### config.mk
export PLATFORM = asap7
export DESIGN_NAME = uart_fifo_phy
export DESIGN_NICKNAME = d
export VERILOG_FILES = /design/src/rtl/uart_fifo_phy.sv
export SDC_FILE = /design/constraint.sdc
export NUM_CORES = 1
export LEC_CHECK = 0
export BUFFER_PORTS_ARGS = -buffer_cell BUFx2_ASAP7_75t_R
export CORE_UTILIZATION = 58
export CORNER = TC
export CTS_BUF_LIST = BUFx8_ASAP7_75t_R
export CTS_CLUSTER_SIZE = 30
export DETAILED_ROUTE_END_ITERATION = 10
export PLACE_DENSITY_LB_ADDON = 0.08
export SLEW_MARGIN = 20
export SYNTH_ARGS = -nofsm -noshare
export SYNTH_HDL_FRONTEND = slang
export SYNTH_SLANG_ARGS = --single-unit
### constraint.sdc
# times in ps, capacitances in fF
create_clock -name clk -period 374 [get_ports clk]
set_input_delay 74.8 -clock clk [delete_from_list [all_inputs] [get_ports clk]]
set_output_delay 74.8 -clock clk [all_outputs]
set_load 3 [all_outputs]
### src/rtl/uart_fifo_phy.sv
// UART byte PHY: TX FIFO feeding an 8N1-style serialiser, and an oversampled
// deserialiser feeding an RX FIFO. Both FIFOs are first-word-fall-through.

module uart_fifo #(
  parameter int WIDTH = 8,
  parameter int DEPTH = 8
) (
  input  logic             clk,
  input  logic             reset,
  input  logic             push,
  input  logic [WIDTH-1:0] push_data,
  input  logic             pop,
  output logic [WIDTH-1:0] head,
  output logic             full,
  output logic             empty
);
  localparam int AW = $clog2(DEPTH);
  localparam logic [AW:0] FULL_COUNT = (AW+1)'(DEPTH);

  logic [WIDTH-1:0] mem [DEPTH];
  logic [AW-1:0]    wr_ptr;
  logic [AW-1:0]    rd_ptr;
  logic [AW:0]      count;
  logic             do_push;
  logic             do_pop;

  assign full    = (count == FULL_COUNT);
  assign empty   = (count == '0);
  // Gating by full/empty alone gives the push-only-when-empty and
  // pop-only-when-full behaviour for simultaneous requests.
  assign do_push = push && !full;
  assign do_pop  = pop && !empty;
  assign head    = empty ? '0 : mem[rd_ptr];

  always_ff @(posedge clk) begin
    if (reset) begin
      wr_ptr <= '0;
      rd_ptr <= '0;
      count  <= '0;
    end else begin
      if (do_push) wr_ptr <= wr_ptr + AW'(1);
      if (do_pop)  rd_ptr <= rd_ptr + AW'(1);
      if (do_push && !do_pop)      count <= count + (AW+1)'(1);
      else if (do_pop && !do_push) count <= count - (AW+1)'(1);
    end
  end

  always_ff @(posedge clk) begin
    if (do_push) mem[wr_ptr] <= push_data;
  end
endmodule

module uart_fifo_phy #(
  parameter int CLK_HZ       = 25000000,
  parameter int BIT_RATE     = 9600,
  parameter int PAYLOAD_BITS = 8,
  parameter int DEPTH        = 8
) (
  input  logic                    clk,
  input  logic                    reset,
  input  logic                    uart_rxd,
  output logic                    uart_txd,
  input  logic                    tx_write,
  input  logic [PAYLOAD_BITS-1:0] tx_write_data,
  output logic                    tx_full,
  output logic                    tx_empty,
  output logic                    tx_busy,
  input  logic                    rx_read,
  output logic [PAYLOAD_BITS-1:0] rx_read_data,
  output logic                    rx_full,
  output logic                    rx_empty,
  output logic                    rx_break
);
  localparam int CPB = CLK_HZ / BIT_RATE;
  localparam int CW  = $clog2(CPB);
  localparam int BW  = $clog2(PAYLOAD_BITS + 1);
  localparam logic [CW-1:0] BIT_END  = CW'(CPB - 1);
  localparam logic [CW-1:0] HALF_END = CW'(CPB / 2 - 1);
  localparam logic [BW-1:0] LAST_BIT = BW'(PAYLOAD_BITS - 1);

  typedef enum logic [1:0] {TX_IDLE, TX_START, TX_DATA, TX_STOP} tx_state_t;
  typedef enum logic [2:0] {RX_IDLE, RX_START, RX_DATA, RX_STOP, RX_HOLD} rx_state_t;

  tx_state_t               tx_state, tx_state_next;
  logic [CW-1:0]           tx_cnt, tx_cnt_next;
  logic [BW-1:0]           tx_bit, tx_bit_next;
  logic [PAYLOAD_BITS-1:0] tx_shift, tx_shift_next, tx_head;
  logic                    tx_pop, txd_next;

  rx_state_t               rx_state, rx_state_next;
  logic [CW-1:0]           rx_cnt, rx_cnt_next;
  logic [BW-1:0]           rx_bit, rx_bit_next;
  logic [PAYLOAD_BITS-1:0] rx_shift, rx_shift_next;
  logic [1:0]              rx_sync;
  logic                    rxd_s, rx_push, break_det;

  uart_fifo #(.WIDTH(PAYLOAD_BITS), .DEPTH(DEPTH)) tx_fifo (
    .clk(clk), .reset(reset), .push(tx_write), .push_data(tx_write_data),
    .pop(tx_pop), .head(tx_head), .full(tx_full), .empty(tx_empty)
  );

  uart_fifo #(.WIDTH(PAYLOAD_BITS), .DEPTH(DEPTH)) rx_fifo (
    .clk(clk), .reset(reset), .push(rx_push), .push_data(rx_shift),
    .pop(rx_read), .head(rx_read_data), .full(rx_full), .empty(rx_empty)
  );

  assign tx_busy = (tx_state != TX_IDLE);

  always_comb begin
    tx_state_next = tx_state;
    tx_cnt_next   = tx_cnt + CW'(1);
    tx_bit_next   = tx_bit;
    tx_shift_next = tx_shift;
    tx_pop        = 1'b0;
    case (tx_state)
      TX_IDLE: begin
        tx_cnt_next = '0;
        if (!tx_empty) begin
          tx_pop        = 1'b1;
          tx_shift_next = tx_head;
          tx_state_next = TX_START;
        end
      end
      TX_START: if (tx_cnt == BIT_END) begin
        tx_cnt_next   = '0;
        tx_bit_next   = '0;
        tx_state_next = TX_DATA;
      end
      TX_DATA: if (tx_cnt == BIT_END) begin
        tx_cnt_next   = '0;
        tx_shift_next = tx_shift >> 1;
        tx_bit_next   = tx_bit + BW'(1);
        if (tx_bit == LAST_BIT) tx_state_next = TX_STOP;
      end
      TX_STOP: if (tx_cnt == BIT_END) begin
        tx_cnt_next   = '0;
        tx_state_next = TX_IDLE;
      end
      default: tx_state_next = TX_IDLE;
    endcase
    // Line level follows the state being entered so uart_txd can be a flop.
    case (tx_state_next)
      TX_START: txd_next = 1'b0;
      TX_DATA:  txd_next = tx_shift_next[0];
      default:  txd_next = 1'b1;
    endcase
  end

  always_ff @(posedge clk) begin
    if (reset) begin
      tx_state <= TX_IDLE;
      tx_cnt   <= '0;
      tx_bit   <= '0;
      uart_txd <= 1'b1;
    end else begin
      tx_state <= tx_state_next;
      tx_cnt   <= tx_cnt_next;
      tx_bit   <= tx_bit_next;
      uart_txd <= txd_next;
    end
  end

  always_ff @(posedge clk) begin
    tx_shift <= tx_shift_next;
    rx_shift <= rx_shift_next;
  end

  assign rxd_s = rx_sync[1];

  always_comb begin
    rx_state_next = rx_state;
    rx_cnt_next   = rx_cnt + CW'(1);
    rx_bit_next   = rx_bit;
    rx_shift_next = rx_shift;
    rx_push       = 1'b0;
    break_det     = 1'b0;
    case (rx_state)
      RX_IDLE: begin
        rx_cnt_next = '0;
        if (!rxd_s) rx_state_next = RX_START;
      end
      RX_START: if (rx_cnt == HALF_END) begin
        rx_cnt_next   = '0;
        rx_bit_next   = '0;
        rx_state_next = rxd_s ? RX_IDLE : RX_DATA;
      end
      RX_DATA: if (rx_cnt == BIT_END) begin
        rx_cnt_next   = '0;
        rx_shift_next = {rxd_s, rx_shift[PAYLOAD_BITS-1:1]};
        rx_bit_next   = rx_bit + BW'(1);
        if (rx_bit == LAST_BIT) rx_state_next = RX_STOP;
      end
      RX_STOP: if (rx_cnt == BIT_END) begin
        rx_cnt_next = '0;
        if (rxd_s) begin
          rx_push       = 1'b1;
          rx_state_next = RX_IDLE;
        end else begin
          // All-zero payload with a low stop bit is a break; otherwise a framing error.
          break_det     = (rx_shift == '0);
          rx_state_next = RX_HOLD;
        end
      end
      RX_HOLD: begin
        rx_cnt_next = '0;
        if (rxd_s) rx_state_next = RX_IDLE;
      end
      default: rx_state_next = RX_IDLE;
    endcase
  end

  always_ff @(posedge clk) begin
    if (reset) begin
      rx_sync  <= 2'b11;
      rx_state <= RX_IDLE;
      rx_cnt   <= '0;
      rx_bit   <= '0;
      rx_break <= 1'b0;
    end else begin
      rx_sync  <= {rx_sync[0], uart_rxd};
      rx_state <= rx_state_next;
      rx_cnt   <= rx_cnt_next;
      rx_bit   <= rx_bit_next;
      rx_break <= break_det;
    end
  end
endmodule

After elaboration in Yosys (flattened, before gate mapping)

Memory sizes are Yosys's and may differ from the RTL's. A register that Yosys moved wholly into a read port is not among the register bits.
Index checks and enable logic that the tools add are counted.
W data, S select, Z words.

Multiplexer cells: 48
Bitwise gates (word level): 2
Equal/unequal tests: 25
Reductions and logical operators: 36
Add/subtract/negate cells: 12

Operators with widths:

| cell                    | count |
|---|---|
| $mux W12                | 3 |
| $pmux W12 S3            | 1 |
| $mux W3                 | 11 |
| $mux W4                 | 8 |
| $add A12 B1 Y12 const B | 2 |
| $eq A12 B12 Y1 const B  | 2 |
| $mux W8                 | 3 |
| $pmux W12 S2            | 1 |
| $ne A2 B2 Y1 const B    | 9 |
| $add A4 B1 Y4 const B   | 4 |
| $pmux W4 S2             | 2 |
| $pmux W8 S2             | 1 |
| $pmux W3 S5             | 1 |
| $add A3 B1 Y3 const B   | 4 |
| $eq A12 B11 Y1 const B  | 1 |
| $mux W2                 | 6 |
| $reduce_bool A2 Y1      | 6 |
| $mux W1                 | 9 |
| $reduce_and A3 Y1       | 3 |
| $eq A4 B3 Y1 const B    | 2 |
| $eq A4 B4 Y1 const B    | 2 |
| $logic_and A1 B1 Y1     | 8 |
| $logic_not A1 Y1        | 8 |
| $logic_not A4 Y1        | 2 |
| 17 further kinds        | 24 |

Memories kept: 2
Register bits: 77
Word-level logic and storage cells: 143
Memory bits (writable): 128

Memories:

| memory      | depth | bits a word | rd ports | clocked after Yosys merged registers in | write ports | line | text |
|---|---|---|---|---|---|---|---|
| rx_fifo.mem | 8     | 8           | 1        | 1                                       | 1           | 20   | `logic [WIDTH-1:0] mem [DEPTH];` |
| tx_fifo.mem | 8     | 8           | 1        | 1                                       | 1           | 20   |  |

Longest topological paths before layout

Gate-level depths: netlist of run 1.

Word-level depth: 8
Depth in mapped cells: 13
Gate-level depth less buffers: 11

By module

Synthesis of run 1 repeated with hierarchy kept, for this count alone.

Cell total of the unflattened synthesis: 1194
Area total of the unflattened synthesis: 146.616 sq um

By module, submodules not included:

| module        | area each (sq um) | seq. area each (sq um) | cells an instance | times used |
|---|---|---|---|---|
| uart_fifo     | 53.888            | 22.453                 | 444               | 2 |
| uart_fifo_phy | 38.841            | 16.621                 | 306               | 1 |

Least setup slack after synthesis of run 1

Ideal clock, no wire load.

Path kind: flip-flop to flip-flop
Start point: register rx_fifo.count[1]
End point: register rx_fifo.count[2]
Arrival: 379.5 ps
Setup time: 17.4 ps
Period minus slack after synthesis: 396.9 ps
Path slack: -22.9 ps
Required time: 356.6 ps
Cell stages (with the launch flop): 12
Cells stage by stage: DFFHQNx1 > AND3x1 > NAND2x1 > INVx2 > OR2x2 > AND2x2 > FAx1 > OAI21x1 > OR5x1 > OA21x2 > XOR2x2 > AND2x2

Longest elaborated chain between the ends: 6
Elaborated cells on any way between the ends: 15

Ends and longest elaborated chain:

| item                                                 | line | text |
|---|---|---|
| start, declared                                      | 23   | `logic [AW:0] count;` |
| start signal, assigned                               | 43   | `if (do_push && !do_pop) count <= count + (AW+1)'(1);` |
| start signal, assigned                               | 44   | `else if (do_pop && !do_push) count <= count - (AW+1)'(1);` |
| $logic_not A4 Y1 (*)                                 | 28   | `assign empty = (count == '0);` |
| via rx_empty                                         | 71   | `output logic rx_empty,` |
| $logic_not A1 Y1 (*)                                 | 32   | `assign do_pop = pop && !empty;` |
| $logic_and A1 B1 Y1 (*)                              | 32   |  |
| $logic_not A1 Y1                                     | 43   |  |
| $logic_and A1 B1 Y1                                  | 43   |  |
| $mux W4 / $reduce_bool A2 Y1 (equally long branches) | -    |  |

Mark *: on every way through the listed nets, which the timed path passes. The rest lies on a longest branch. The select of a mux whose other input is x is not followed.
A chain may end at the register's enable or synchronous reset.

==> run_results.csv, run 1 <==
group,metric,value,unit
outcome,status,"complete, but fails checks",
outcome,violations,"negative setup slack",
floorplan,initial_core_util,58.7,%
final_layout,diodes,0,
placed_design,gp_congestion,0.562,
clocking,cts_tree,"done",
synth,yosys.area.top_type,"DFFHQNx1",
sta,finClkSkew,6.02,ps
synth,synth_cell_types,35,
clocking,clock-sinks,211,
critical_path,cp_max_fo,8,
synth,synth_cells,1137,
critical_path,worst-setup-path-type,"flop to output port",
floorplan,die_h,17.8,microns
placed_design,post_dp_cell_area,149,sq um
critical_path,critical_path.max_stage_delay,57,ps
route,dr_total_vias,9416,
grt,grtUsageTotal,9.77,%
final_layout,final_nets,1188,
synth,synth_seq_cells,211,
pwr,power_density,14500,nW/um^2
final_layout,final_cell_count_no_fill,1304,
sta,fin_crit,392,ps
critical_path,worstPathBufferInverterCount,3,
route,drc_errors,0,
placed_design,io_buffers,27,
route,antenna_left,0,
floorplan,die_area,317,sq um
floorplan,rows,58,
pwr,p_leak,150,nW
pwr,swShare,30.0,%
final_layout,area_delta_synth_final,8.69,%
sta,worstMarginPinSlew,144,ps
grt,grt_pass1_wl,4160,microns
synth,netlist_area,145,sq um
route,totalWireLength,2610,microns
critical_path,cp_slowest_cell,"DFFHQNx2",
sta,hold_slack,18.6,ps
clocking,cts_buffer_depth,3,
sta,setup_viol_count_final,8,
floorplan,io_pins,28,
critical_path,path_cells,"BUFx6f, BUFx12f, NAND2x1, OA211x2, OR3x1, AND3x1, BUFx3",
sta,slew_headroom,55.1,%
route,wl_per_cell,2.00,microns
synth,synth_area_per_cell,0.128,sq um
final_layout,layout-drive-gt1-share,29.7,%
final_layout,finalInstanceArea,158,sq um
placed_design,dp_slack,17.8,ps
synth,synth.area.top_cells,"DFFHQNx1, NAND2x1, AOI21x1",
sta,rsz0062_at_grt,"true",
placed_design,dp_cells,1255,
synth,synth_top_area_share,42.4,%
grt,grt_max_degree,33,
floorplan,die_w,17.8,microns
run,drv_cap,0,
pwr,internal-power,0.00160,W
pwr,ir_drop,6.05,mV
sta,timing.final.ws_setup,-17.8,ps
route,drt_first_pass_iters,4,
route,drt-vias-per-instance,7.22,
placed_design,dp_hpwl,1730,microns
pwr,clkPwrFrac,23.7,%
critical_path,required,299,ps
clocking,numCtsBuffers,25,
critical_path,start_kind,"flop",
grt,grt-ovfl-total,0,
clocking,root_buffer,"BUFx8",
clocking,worstSkewPairLatency,81,ps
sta,finalHoldViolations,0,
clocking,cts_hold_buf,0,
pwr,power_frac_comb,34.4,%
route,drt_iter0_drc,184,
sta,fmax,2550,MHz
worst_hold_path,hold_class,"input port to flop",
floorplan,core-area,247,sq um
sta,slew_violations,0,
synth,synth_fp_nets,1153,
route,wl_m4,191,microns
clocking,clkTransAtPathRegs,15,ps
clocking,cts-htree-levels,1,
route,routedLengthm2,1100,microns
pwr,switchingPower,0.000685,W
pwr,power_frac_seq,41.9,%
synth,synth_warnings,1,
critical_path,arrival,317,ps
critical_path,cp-end-kind,"output port",
synth,seq_area_frac_synth,42.4,%
sta,fin_crit_sh,105,%
grt,grt_pass1_vias,8480,
critical_path,cp_top_family,"buffers and inverters",
route,wl_m3,1270,microns
==> worst paths after layout <==
kind	endpoint	cells past startpoint	startpoint	slack [ps]
max reg2reg	rx_fifo.count[2]	11	rx_fifo.count[2]	22
min	rx_sync[0]	2	uart_rxd	19
max	rx_read_data[3]	7	flop	-18
min reg2reg	rx_sync[1]	1	rx_sync[0]	45
==> worst reg2reg max path, stage by stage (launching register included) <==
cell,delay (ps)
DFFHQNx1,64
AND3x4,38
NAND2x2,14
INVx3,13
OR2x2,30
AND2x2,25
FAx1,30
OAI21x1,17
OR5x1,40
OA21x2,20
XOR2x2,32
AND2x2,19
==> kinds of logic after synthesis <==
family | synth area share, %
AND/OR/NAND/NOR | 29.1
flip-flops | 42.4
AO/OA/AOI/OAI | 18.5
XOR/XNOR | 2.33
adder cells (fa/ha/maj) | 0.422
buffers and inverters | 7.24
==> state kept, by name, indices dropped and copies added (netlist names), 4 cells and up, named ones only <==
register       flops
tx_fifo.count      4
rx_shift           8
tx_shift           8
tx_bit             4
rx_cnt            12
rx_fifo.count      4
tx_fifo.mem       64
rx_bit             4
rx_fifo.mem       64
tx_cnt            12
==> power by group through the flow <==
stage | Combinational, W | Sequential, W | Clock [W]
finish | 0.000785 | 0.000956 | 0.000541
global route | 0.000822 | 0.000961 | 0.000568
CTS | 0.000783 | 0.000957 | 0.000547
detailed placement | 0.000729 | 0.000978 | 0
global placement | 0.000726 | 0.000978 | 0
floorplan | 0.000633 | 0.000962 | 0
==> synth_stat cells <==
cell type    n
BUFx3        5
AO31x2       1
FAx1         3
BUFx4f       1
NAND3x1      1
OA21x2      19
OA211x2     67
NOR3x1       3
AO32x1       1
AND3x1      62
AND4x1      19
AO21x1      66
AOI22x1      1
NOR2x1      61
INVx1      118
BUFx2       64
NOR2x2       2
XNOR2x2     11
XNOR2x1      1
OAI21x1      5
OR3x2        1
INVx2        2
XOR2x2       9
OR3x1       55
AOI211x1     1
DFFHQNx1   211
AND2x2     102
OR2x2       17
AND5x1       2
AOI21x1     77
OAI22x1      1
OR5x1       11
AO221x1      6
NAND2x1    111
OR4x1       20
==> per-layer routing <==
| metal | up-vias | GRT usage, % | part of all wire [%] |
|---|---|---|---|
| M1 | 3866 | - | - |
| M2 | 5104 | 24.3 | 42 |
| M3 | 394 | 19.9 | 49 |
| M4 | 52 | 1.65 | 7.3 |
| M5 | 0 | 1.53 | 1.7 |
| M6 | 0 | 0 | 0 |
| M7 | - | 0 | 0 |
==> through the flow <==
| stage | power [W] | TNS (ps) | util, % |
|---|---|---|---|
| after floorplan | 0.00160 | -4.52 | - |
| after global placement | 0.00170 | 0 | 60.5 |
| after detailed placement | 0.00171 | 0 | 60.5 |
| after CTS | 0.00229 | -113 | 63.7 |
| after global routing | 0.00235 | -186 | 63.8 |
| final | 0.00228 | -111 | 63.8 |
==> layout by cell type (no fill, tap or decap), types with 20 or more instances in the layout <==
cell type    n
DFFHQNx1   209
AOI21x1     77
BUFx8       34
NAND2x1    107
OA211x2     67
AO21x1      66
AND3x1      61
NOR2x1      61
OR4x1       20
AND2x2     102
OR3x1       55
BUFx3       51
INVx1      124
==> repair_timing <==
action	4_1_cts	5_1_grt
setup buffers	1	0
pin swaps	10	16
endpoints found under the setup margin	8	8
resized for setup	21	5
cloned	4	1
==> area by class of cell <==
class | instances | area, sq um
timing repair buffer | 78 | 7.65
inverter | 120 | 5.31
multi-input combinational | 736 | 73.4
clock inverter | 9 | 0.423
tap | 116 | 3.38
sequential | 211 | 61.6
clock buffer | 34 | 5.95
fill | 1302 | 89.3
Note: power is estimated with default switching activity, not from simulation.
==> run 2: changes to the inputs <==
--- a/config.mk
+++ b/config.mk
@@ -5,6 +5,7 @@
 export SDC_FILE = /design/constraint.sdc
 export NUM_CORES = 1
 export LEC_CHECK = 0
+export ABC_AREA = 1
 export BUFFER_PORTS_ARGS = -buffer_cell BUFx2_ASAP7_75t_R
 export CORE_UTILIZATION = 58
 export CORNER = TC
@@ -12,7 +13,6 @@
 export CTS_CLUSTER_SIZE = 30
 export DETAILED_ROUTE_END_ITERATION = 10
 export PLACE_DENSITY_LB_ADDON = 0.08
-export SLEW_MARGIN = 20
 export SYNTH_ARGS = -nofsm -noshare
 export SYNTH_HDL_FRONTEND = slang
 export SYNTH_SLANG_ARGS = --single-unit
==> constraint.sdc (replaced) <==
# times in ps, capacitances in fF
create_clock -name clk -period 374 [get_ports clk]
set_input_delay 56.1 -clock clk [delete_from_list [all_inputs] [get_ports clk]]
set_output_delay 56.1 -clock clk [all_outputs]
set_load 3 [all_outputs]
==> run 2 against run 1 <==
Net effect:
- the run now ends clean
- non-clock buffer count decreased by 22
- die area increased by 2.5%
- combinational power decreased by 3.2%
- first-iteration DRC count fell by 23%
- worst hold slack got worse by 12 ps
- wire length shrank 3.0%
- global-route usage is 0.24 points lower
- core utilization down 2.7 points
- largest cell class unchanged
- largest power group unchanged
- highest routed layer unchanged
==> run_results.csv, run 2 <==
group,metric,value,unit
outcome,status,"completed",
synth,synth_async_sr_flop_share,0,%
final_layout,final_common_cell,"AO21x1",
pwr,power_frac_seq,43.6,%
route,routed.top_layer,"M5",
sta,finClkSkew,5.38,ps
pwr,p_leak,142,nW
critical_path,cp_max_fo,32,
placed_design,io_buffers,27,
worst_hold_path,min_delay_path_depth,2,
route,antenna_left,0,
critical_path,worst-setup-path-type,"flop to output port",
pwr,power_density,14200,nW/um^2
final_layout,layout-drive-gt1-share,16.2,%
critical_path,required,318,ps
sta,fmax,2700,MHz
synth,synth.area.top_cells,"DFFHQNx1, AO21x1, NOR2x1",
route,drc_errors,0,
floorplan,die_area,325,sq um
clocking,cts_setup_buffers,0,
clocking,root_buffer,"BUFx8",
synth,synth_area_per_cell,0.127,sq um
final_layout,diodes,0,
sta,finalHoldViolations,0,
sta,slew_violations,0,
critical_path,arrival,314,ps
clocking,clock-sinks,211,
placed_design,dp_hpwl,1740,microns
clocking,worstSkewPairLatency,81,ps
clocking,cts-htree-levels,1,
grt,grt_max_degree,34,
critical_path,start_kind,"flop",
pwr,power_frac_comb,34.5,%
synth,seq_area_frac_synth,41.3,%
sta,worstMarginPinSlew,205,ps
pwr,ir_drop,6.05,mV
placed_design,dp_slack,18.1,ps
floorplan,rows,59,
final_layout,final_nets,1206,
sta,slew_headroom,35.8,%
final_layout,top_regs,"rx_fifo.mem (64), tx_fifo.mem (64)",
floorplan,die_h,18.0,microns
clocking,clkTransAtPathRegs,15,ps
placed_design,dp_cells,1279,
final_layout,finalInstanceArea,156,sq um
synth,synthMostInstantiatedCell,"AO21x1",
pwr,internal-power,0.00149,W
grt,grt-ovfl-total,0,
synth,netlist_area,149,sq um
route,drt_iter0_drc,141,
grt,grtUsageTotal,9.53,%
route,drt-vias-per-instance,6.95,
clocking,cts_tree,"done",
grt,grt_pass1_wl,4130,microns
route,totalWireLength,2530,microns
synth,synth_warnings,1,
sta,fin_crit,370,ps
pwr,switchingPower,0.000712,W
synth,synth_fp_nets,1191,
final_layout,final_cell_count_no_fill,1322,
route,wl_m4,196,microns
worst_hold_path,hold_class,"input port to flop",
placed_design,gp_congestion,0.565,
pwr,clkPwrFrac,21.9,%
final_layout,final_cell_mix,"AO21x1, DFFHQNx1, INVx1",
sta,fin_crit_sh,98.9,%
route,dr_total_vias,9193,
synth,synth_ff_type,"DFFHQNx1",
final_layout,area_delta_synth_final,4.30,%
critical_path,reg2reg_depth,12,
sta,finalSetupTns,0,ps
grt,grt_pass1_vias,8638,
floorplan,initial_core_util,58.6,%
route,drt_first_pass_iters,4,
floorplan,io_pins,28,
sta,timing.final.ws_setup,4.20,ps
route,routedLengthm2,1120,microns
critical_path,cp_slowest_cell,"DFFHQNx1",
route,wl_m3,1170,microns
final_layout,n_fill_cell,1426,
clocking,cts_buffer_depth,3,
synth,synth_cell_types,37,
floorplan,core-area,255,sq um
synth,synth_seq_cells,211,
critical_path,path_cells,"INVx1, BUFx6f, AO21x1, AO21x1, AO21x1, AOI21x1, BUFx2",
run,drv_cap,0,
synth,synth_cells,1175,
sta,setup_viol_count_final,0,
pwr,swShare,32.4,%
synth,synthTopCellsByCount,"AO21x1, DFFHQNx1, INVx1",
critical_path,crit_top_cell,"AO21x1",
critical_path,cp-end-kind,"output port",
floorplan,die_w,18.0,microns
route,wl_per_cell,1.91,microns
synth,yosys.area.top_type,"DFFHQNx1",
sta,rsz0062_at_grt,"false",
placed_design,post_dp_cell_area,150,sq um
synth,synth_top_area_share,41.3,%
critical_path,critical_path.max_stage_delay,58,ps
clocking,numCtsBuffers,26,
run 2: cell count changes after synthesis, sizes merged, moves of 45 or more:
cell,before,now
AO21,66,251
AND2,102,31
OA211,67,1
NOR2,63,123
OAI21,5,62
AOI21,77,32
run 2: logic make-up (layout without fill, tap and decap cells):
group                    Yosys count  in the layout  share of synthesized area, %
AO/OA/AOI/OAI                    376            376                          24.3
AND/OR/NAND/NOR                  380            380                          24.6
buffers and inverters            198            227                          8.67
flip-flops                       211            211                          41.3
adder cells (fa/ha/maj)            3              3                         0.411
XOR/XNOR                           7              7                         0.753
run 2: final timing paths:
path | to | start | slack (ps)
setup / recovery | rx_read_data[2] | flop | 4
hold / removal | tx_fifo.mem[3][5] | tx_write_data[5] | 6
setup reg to reg | rx_fifo.count[2] | rx_cnt[1] | 17
hold reg to reg | rx_sync[1] | rx_sync[0] | 46
run 2: power groups by stage:
stage	logic [W]	registers, W	clock network (W)
floorplan	0.000663	0.000977	0
global placement	0.000755	0.000981	0
detailed placement	0.000759	0.000981	0
CTS	0.000762	0.000960	0.000488
global route	0.000801	0.000966	0.000511
finish	0.000760	0.000960	0.000481
run 2: routing by layer:
layer,vias up,GRT usage (%)
M2,4940,24.4
M5,0,1.53
M7,-,0
M6,0,0
M3,346,18.7
M1,3860,-
M4,47,1.94
run 2: final cells by class:
| class | instances | area [sq um] | share of cell area [%] |
|---|---|---|---|
| multi-input cells | 766 | 74.7 | 48.0 |
| flip-flops and latches | 211 | 61.5 | 39.6 |
| inverters | 129 | 5.88 | 3.78 |
| clock buffers | 27 | 4.72 | 3.04 |
| repair buffers | 56 | 4.58 | 2.94 |
| well taps | 118 | 3.44 | 2.21 |
| clock inverters | 15 | 0.729 | 0.469 |
run 2: per-stage QoR:
stage               total power, W  util (%)  hold WS, ps
finish                     0.00220      61.1         6.40
global route               0.00228      61.1         1.59
CTS                        0.00221      61.1         3.77
detailed placement         0.00174      58.9         46.2
floorplan                  0.00164         -         45.7
global placement           0.00174      58.9         46.0
run 2: critical path, delay by kind of cell (launching register included):
family,cells,cell delay [ps]
AO/OA/AOI/OAI,4,93
flip-flops,1,58
buffers and inverters,3,66
run 2: what timing repair did:
action | 4_1_cts | 5_1_grt
endpoints found under the hold margin | 1 | 0
pin swaps | 0 | 0
gates resized for setup | 1 | 5
setup endpoints to repair | 3 | 8
hold buffers | 1 | 0
==> run 3: changes to the inputs <==
--- a/config.mk
+++ b/config.mk
@@ -12,7 +12,8 @@
 export CTS_BUF_LIST = BUFx8_ASAP7_75t_R
 export CTS_CLUSTER_SIZE = 30
 export DETAILED_ROUTE_END_ITERATION = 10
-export PLACE_DENSITY_LB_ADDON = 0.08
+export PLACE_DENSITY = 0.8
+export SETUP_SLACK_MARGIN = 10.0
 export SYNTH_ARGS = -nofsm -noshare
 export SYNTH_HDL_FRONTEND = slang
 export SYNTH_SLANG_ARGS = --single-unit
==> run 3 against run 2 <==
Net effect:
- power rose by 3.7%
- sequential power barely moved
- sequential share of layout area fell by 0.52 points
- worst setup slack improved by 10 ps
- critical path type unchanged
- highest routed layer unchanged
==> run_results.csv, run 3 (synthesized netlist as in run 2, its figures left out) <==
group,metric,value,unit
critical_path,arrival,303,ps
pwr,ir_drop,6.53,mV
critical_path,reg2reg_depth,14,
pwr,power_density,14500,nW/um^2
critical_path,cp_max_fo,8,
grt,grt-ovfl-total,0,
sta,finalSetupTns,0,ps
route,drt_first_pass_iters,4,
clocking,worstSkewPairLatency,82,ps
floorplan,die_w,18.0,microns
floorplan,io_pins,28,
placed_design,dp_cells,1280,
critical_path,path_cells,"INVx2, BUFx12f, AO21x1, AO21x1, AO21x1, AOI21x1, BUFx3",
sta,worstMarginPinSlew,129,ps
final_layout,final_core_util,61.9,%
critical_path,crit_top_cell,"AO21x1",
grt,grtUsageTotal,9.38,%
critical_path,cp_slowest_cell,"DFFHQNx1",
sta,fmax,2780,MHz
grt,grt_pass1_wl,4110,microns
placed_design,io_buffers,27,
floorplan,die_area,325,sq um
final_layout,final_common_cell,"AO21x1",
placed_design,gp_congestion,0.568,
clocking,cts-htree-levels,1,
clocking,clkTransAtPathRegs,15,ps
floorplan,die_h,18.0,microns
grt,grt_max_degree,34,
worst_hold_path,min_delay_path_depth,2,
grt,grt_pass1_vias,8758,
critical_path,start_kind,"flop",
critical_path,cp-end-kind,"output port",
sta,finClkSkew,5.26,ps
sta,fin_crit,360,ps
route,antenna_left,0,
final_layout,layout-drive-gt1-share,17.5,%
sta,slew_violations,0,
final_layout,final_cell_count_no_fill,1332,
placed_design,dp_hpwl,1710,microns
clocking,clock-sinks,211,
run,drv_cap,0,
floorplan,initial_core_util,58.6,%
final_layout,diodes,0,
sta,rsz0062_at_grt,"true",
worst_hold_path,hold_class,"input port to flop",
final_layout,top_regs,"rx_fifo.mem (64), tx_fifo.mem (64)",
final_layout,final_cell_mix,"AO21x1, DFFHQNx1, INVx1",
clocking,cts_buffer_depth,3,
sta,fin_crit_sh,96.1,%
critical_path,worst-setup-path-type,"flop to output port",
final_layout,final_nets,1212,
final_layout,area_delta_synth_final,5.72,%
sta,slew_headroom,59.6,%
clocking,numCtsBuffers,26,
route,wl_per_cell,1.89,microns
pwr,fin_total_pwr,0.00228,W
clocking,cts_tree,"done",
floorplan,rows,59,
pwr,p_leak,145,nW
floorplan,core-area,255,sq um
route,drt_iter0_drc,236,
final_layout,n_fill_cell,1362,
route,dr_total_vias,9442,
route,drt-vias-per-instance,7.09,
outcome,status,"completed",
clocking,root_buffer,"BUFx8",
sta,setup_viol_count_final,0,
route,drc_errors,0,
critical_path,critical_path.max_stage_delay,62,ps
sta,finalHoldViolations,0,
route,totalWireLength,2510,microns
critical_path,required,318,ps
-- run 3: cell types whose count changed in the layout (fill, tap and decap cells not counted), moves of 2 or more --
cell	before	now
BUFx2	28	20
BUFx3	26	37
BUFx6f	1	3
BUFx8	27	32
INVx1	131	124
INVx2	8	14
-- run 3: through the flow --
step                      hold WS (ps)  area (sq um)  setup WS, ps
after floorplan                   45.7           149          13.5
after global placement            49.6           150          28.6
after detailed placement          49.5           150          18.8
after CTS                         4.14           157          10.5
after global routing              2.22           158          5.14
final                             4.60           158          14.4
-- run 3: final timing paths --
check,end,startpoint,slack (ps)
min reg2reg,rx_sync[1],rx_sync[0],46
max reg2reg,rx_fifo.count[2],rx_state[2],30
max,rx_read_data[6],flop,14
min,rx_bit[2],reset,5
-- run 3: final cells by class --
class	instances	area, sq um	share of cell area (%)
clock inverters	14	1.01	0.638
multi-input cells	766	74.7	47.4
repair buffers	62	5.51	3.50
inverters	129	5.89	3.74
flip-flops and latches	211	61.5	39.0
clock buffers	32	5.60	3.55
well taps	118	3.44	2.18
-- run 3: worst max-delay path, delay by kind of cell (launching register included) --
kind | cells | cell delay [ps]
flops | 1 | 62
buf+inv | 3 | 70
compound gates | 4 | 86
-- run 3: where the power goes --
group / internal [W] / switching [W]
registers: 0.000882 / 0.0000789
clock network: 0.000298 / 0.000241
logic: 0.000373 / 0.000411
total: 0.00155 / 0.000731
-- run 3: timing repair --
action / CTS / global route
setup buffers: 0 / 3
hold buffers: 1 / 0
hold endpoints to repair: 1 / 0
pin swaps: 0 / 17
cloned: 1 / 1
resized for setup: 11 / 13
setup endpoints to repair: 8 / 9
-- run 3: metal layers --
metal  wire [microns]  GRT usage, %  vias to the layer above
M1                  -             -                     3876
M2               1020          23.0                     5086
M3               1220          19.3                      431
M4                223          1.65                       49
M5                 46          1.64                        0
M6                  0             0                        0
M7                  0             0                        -
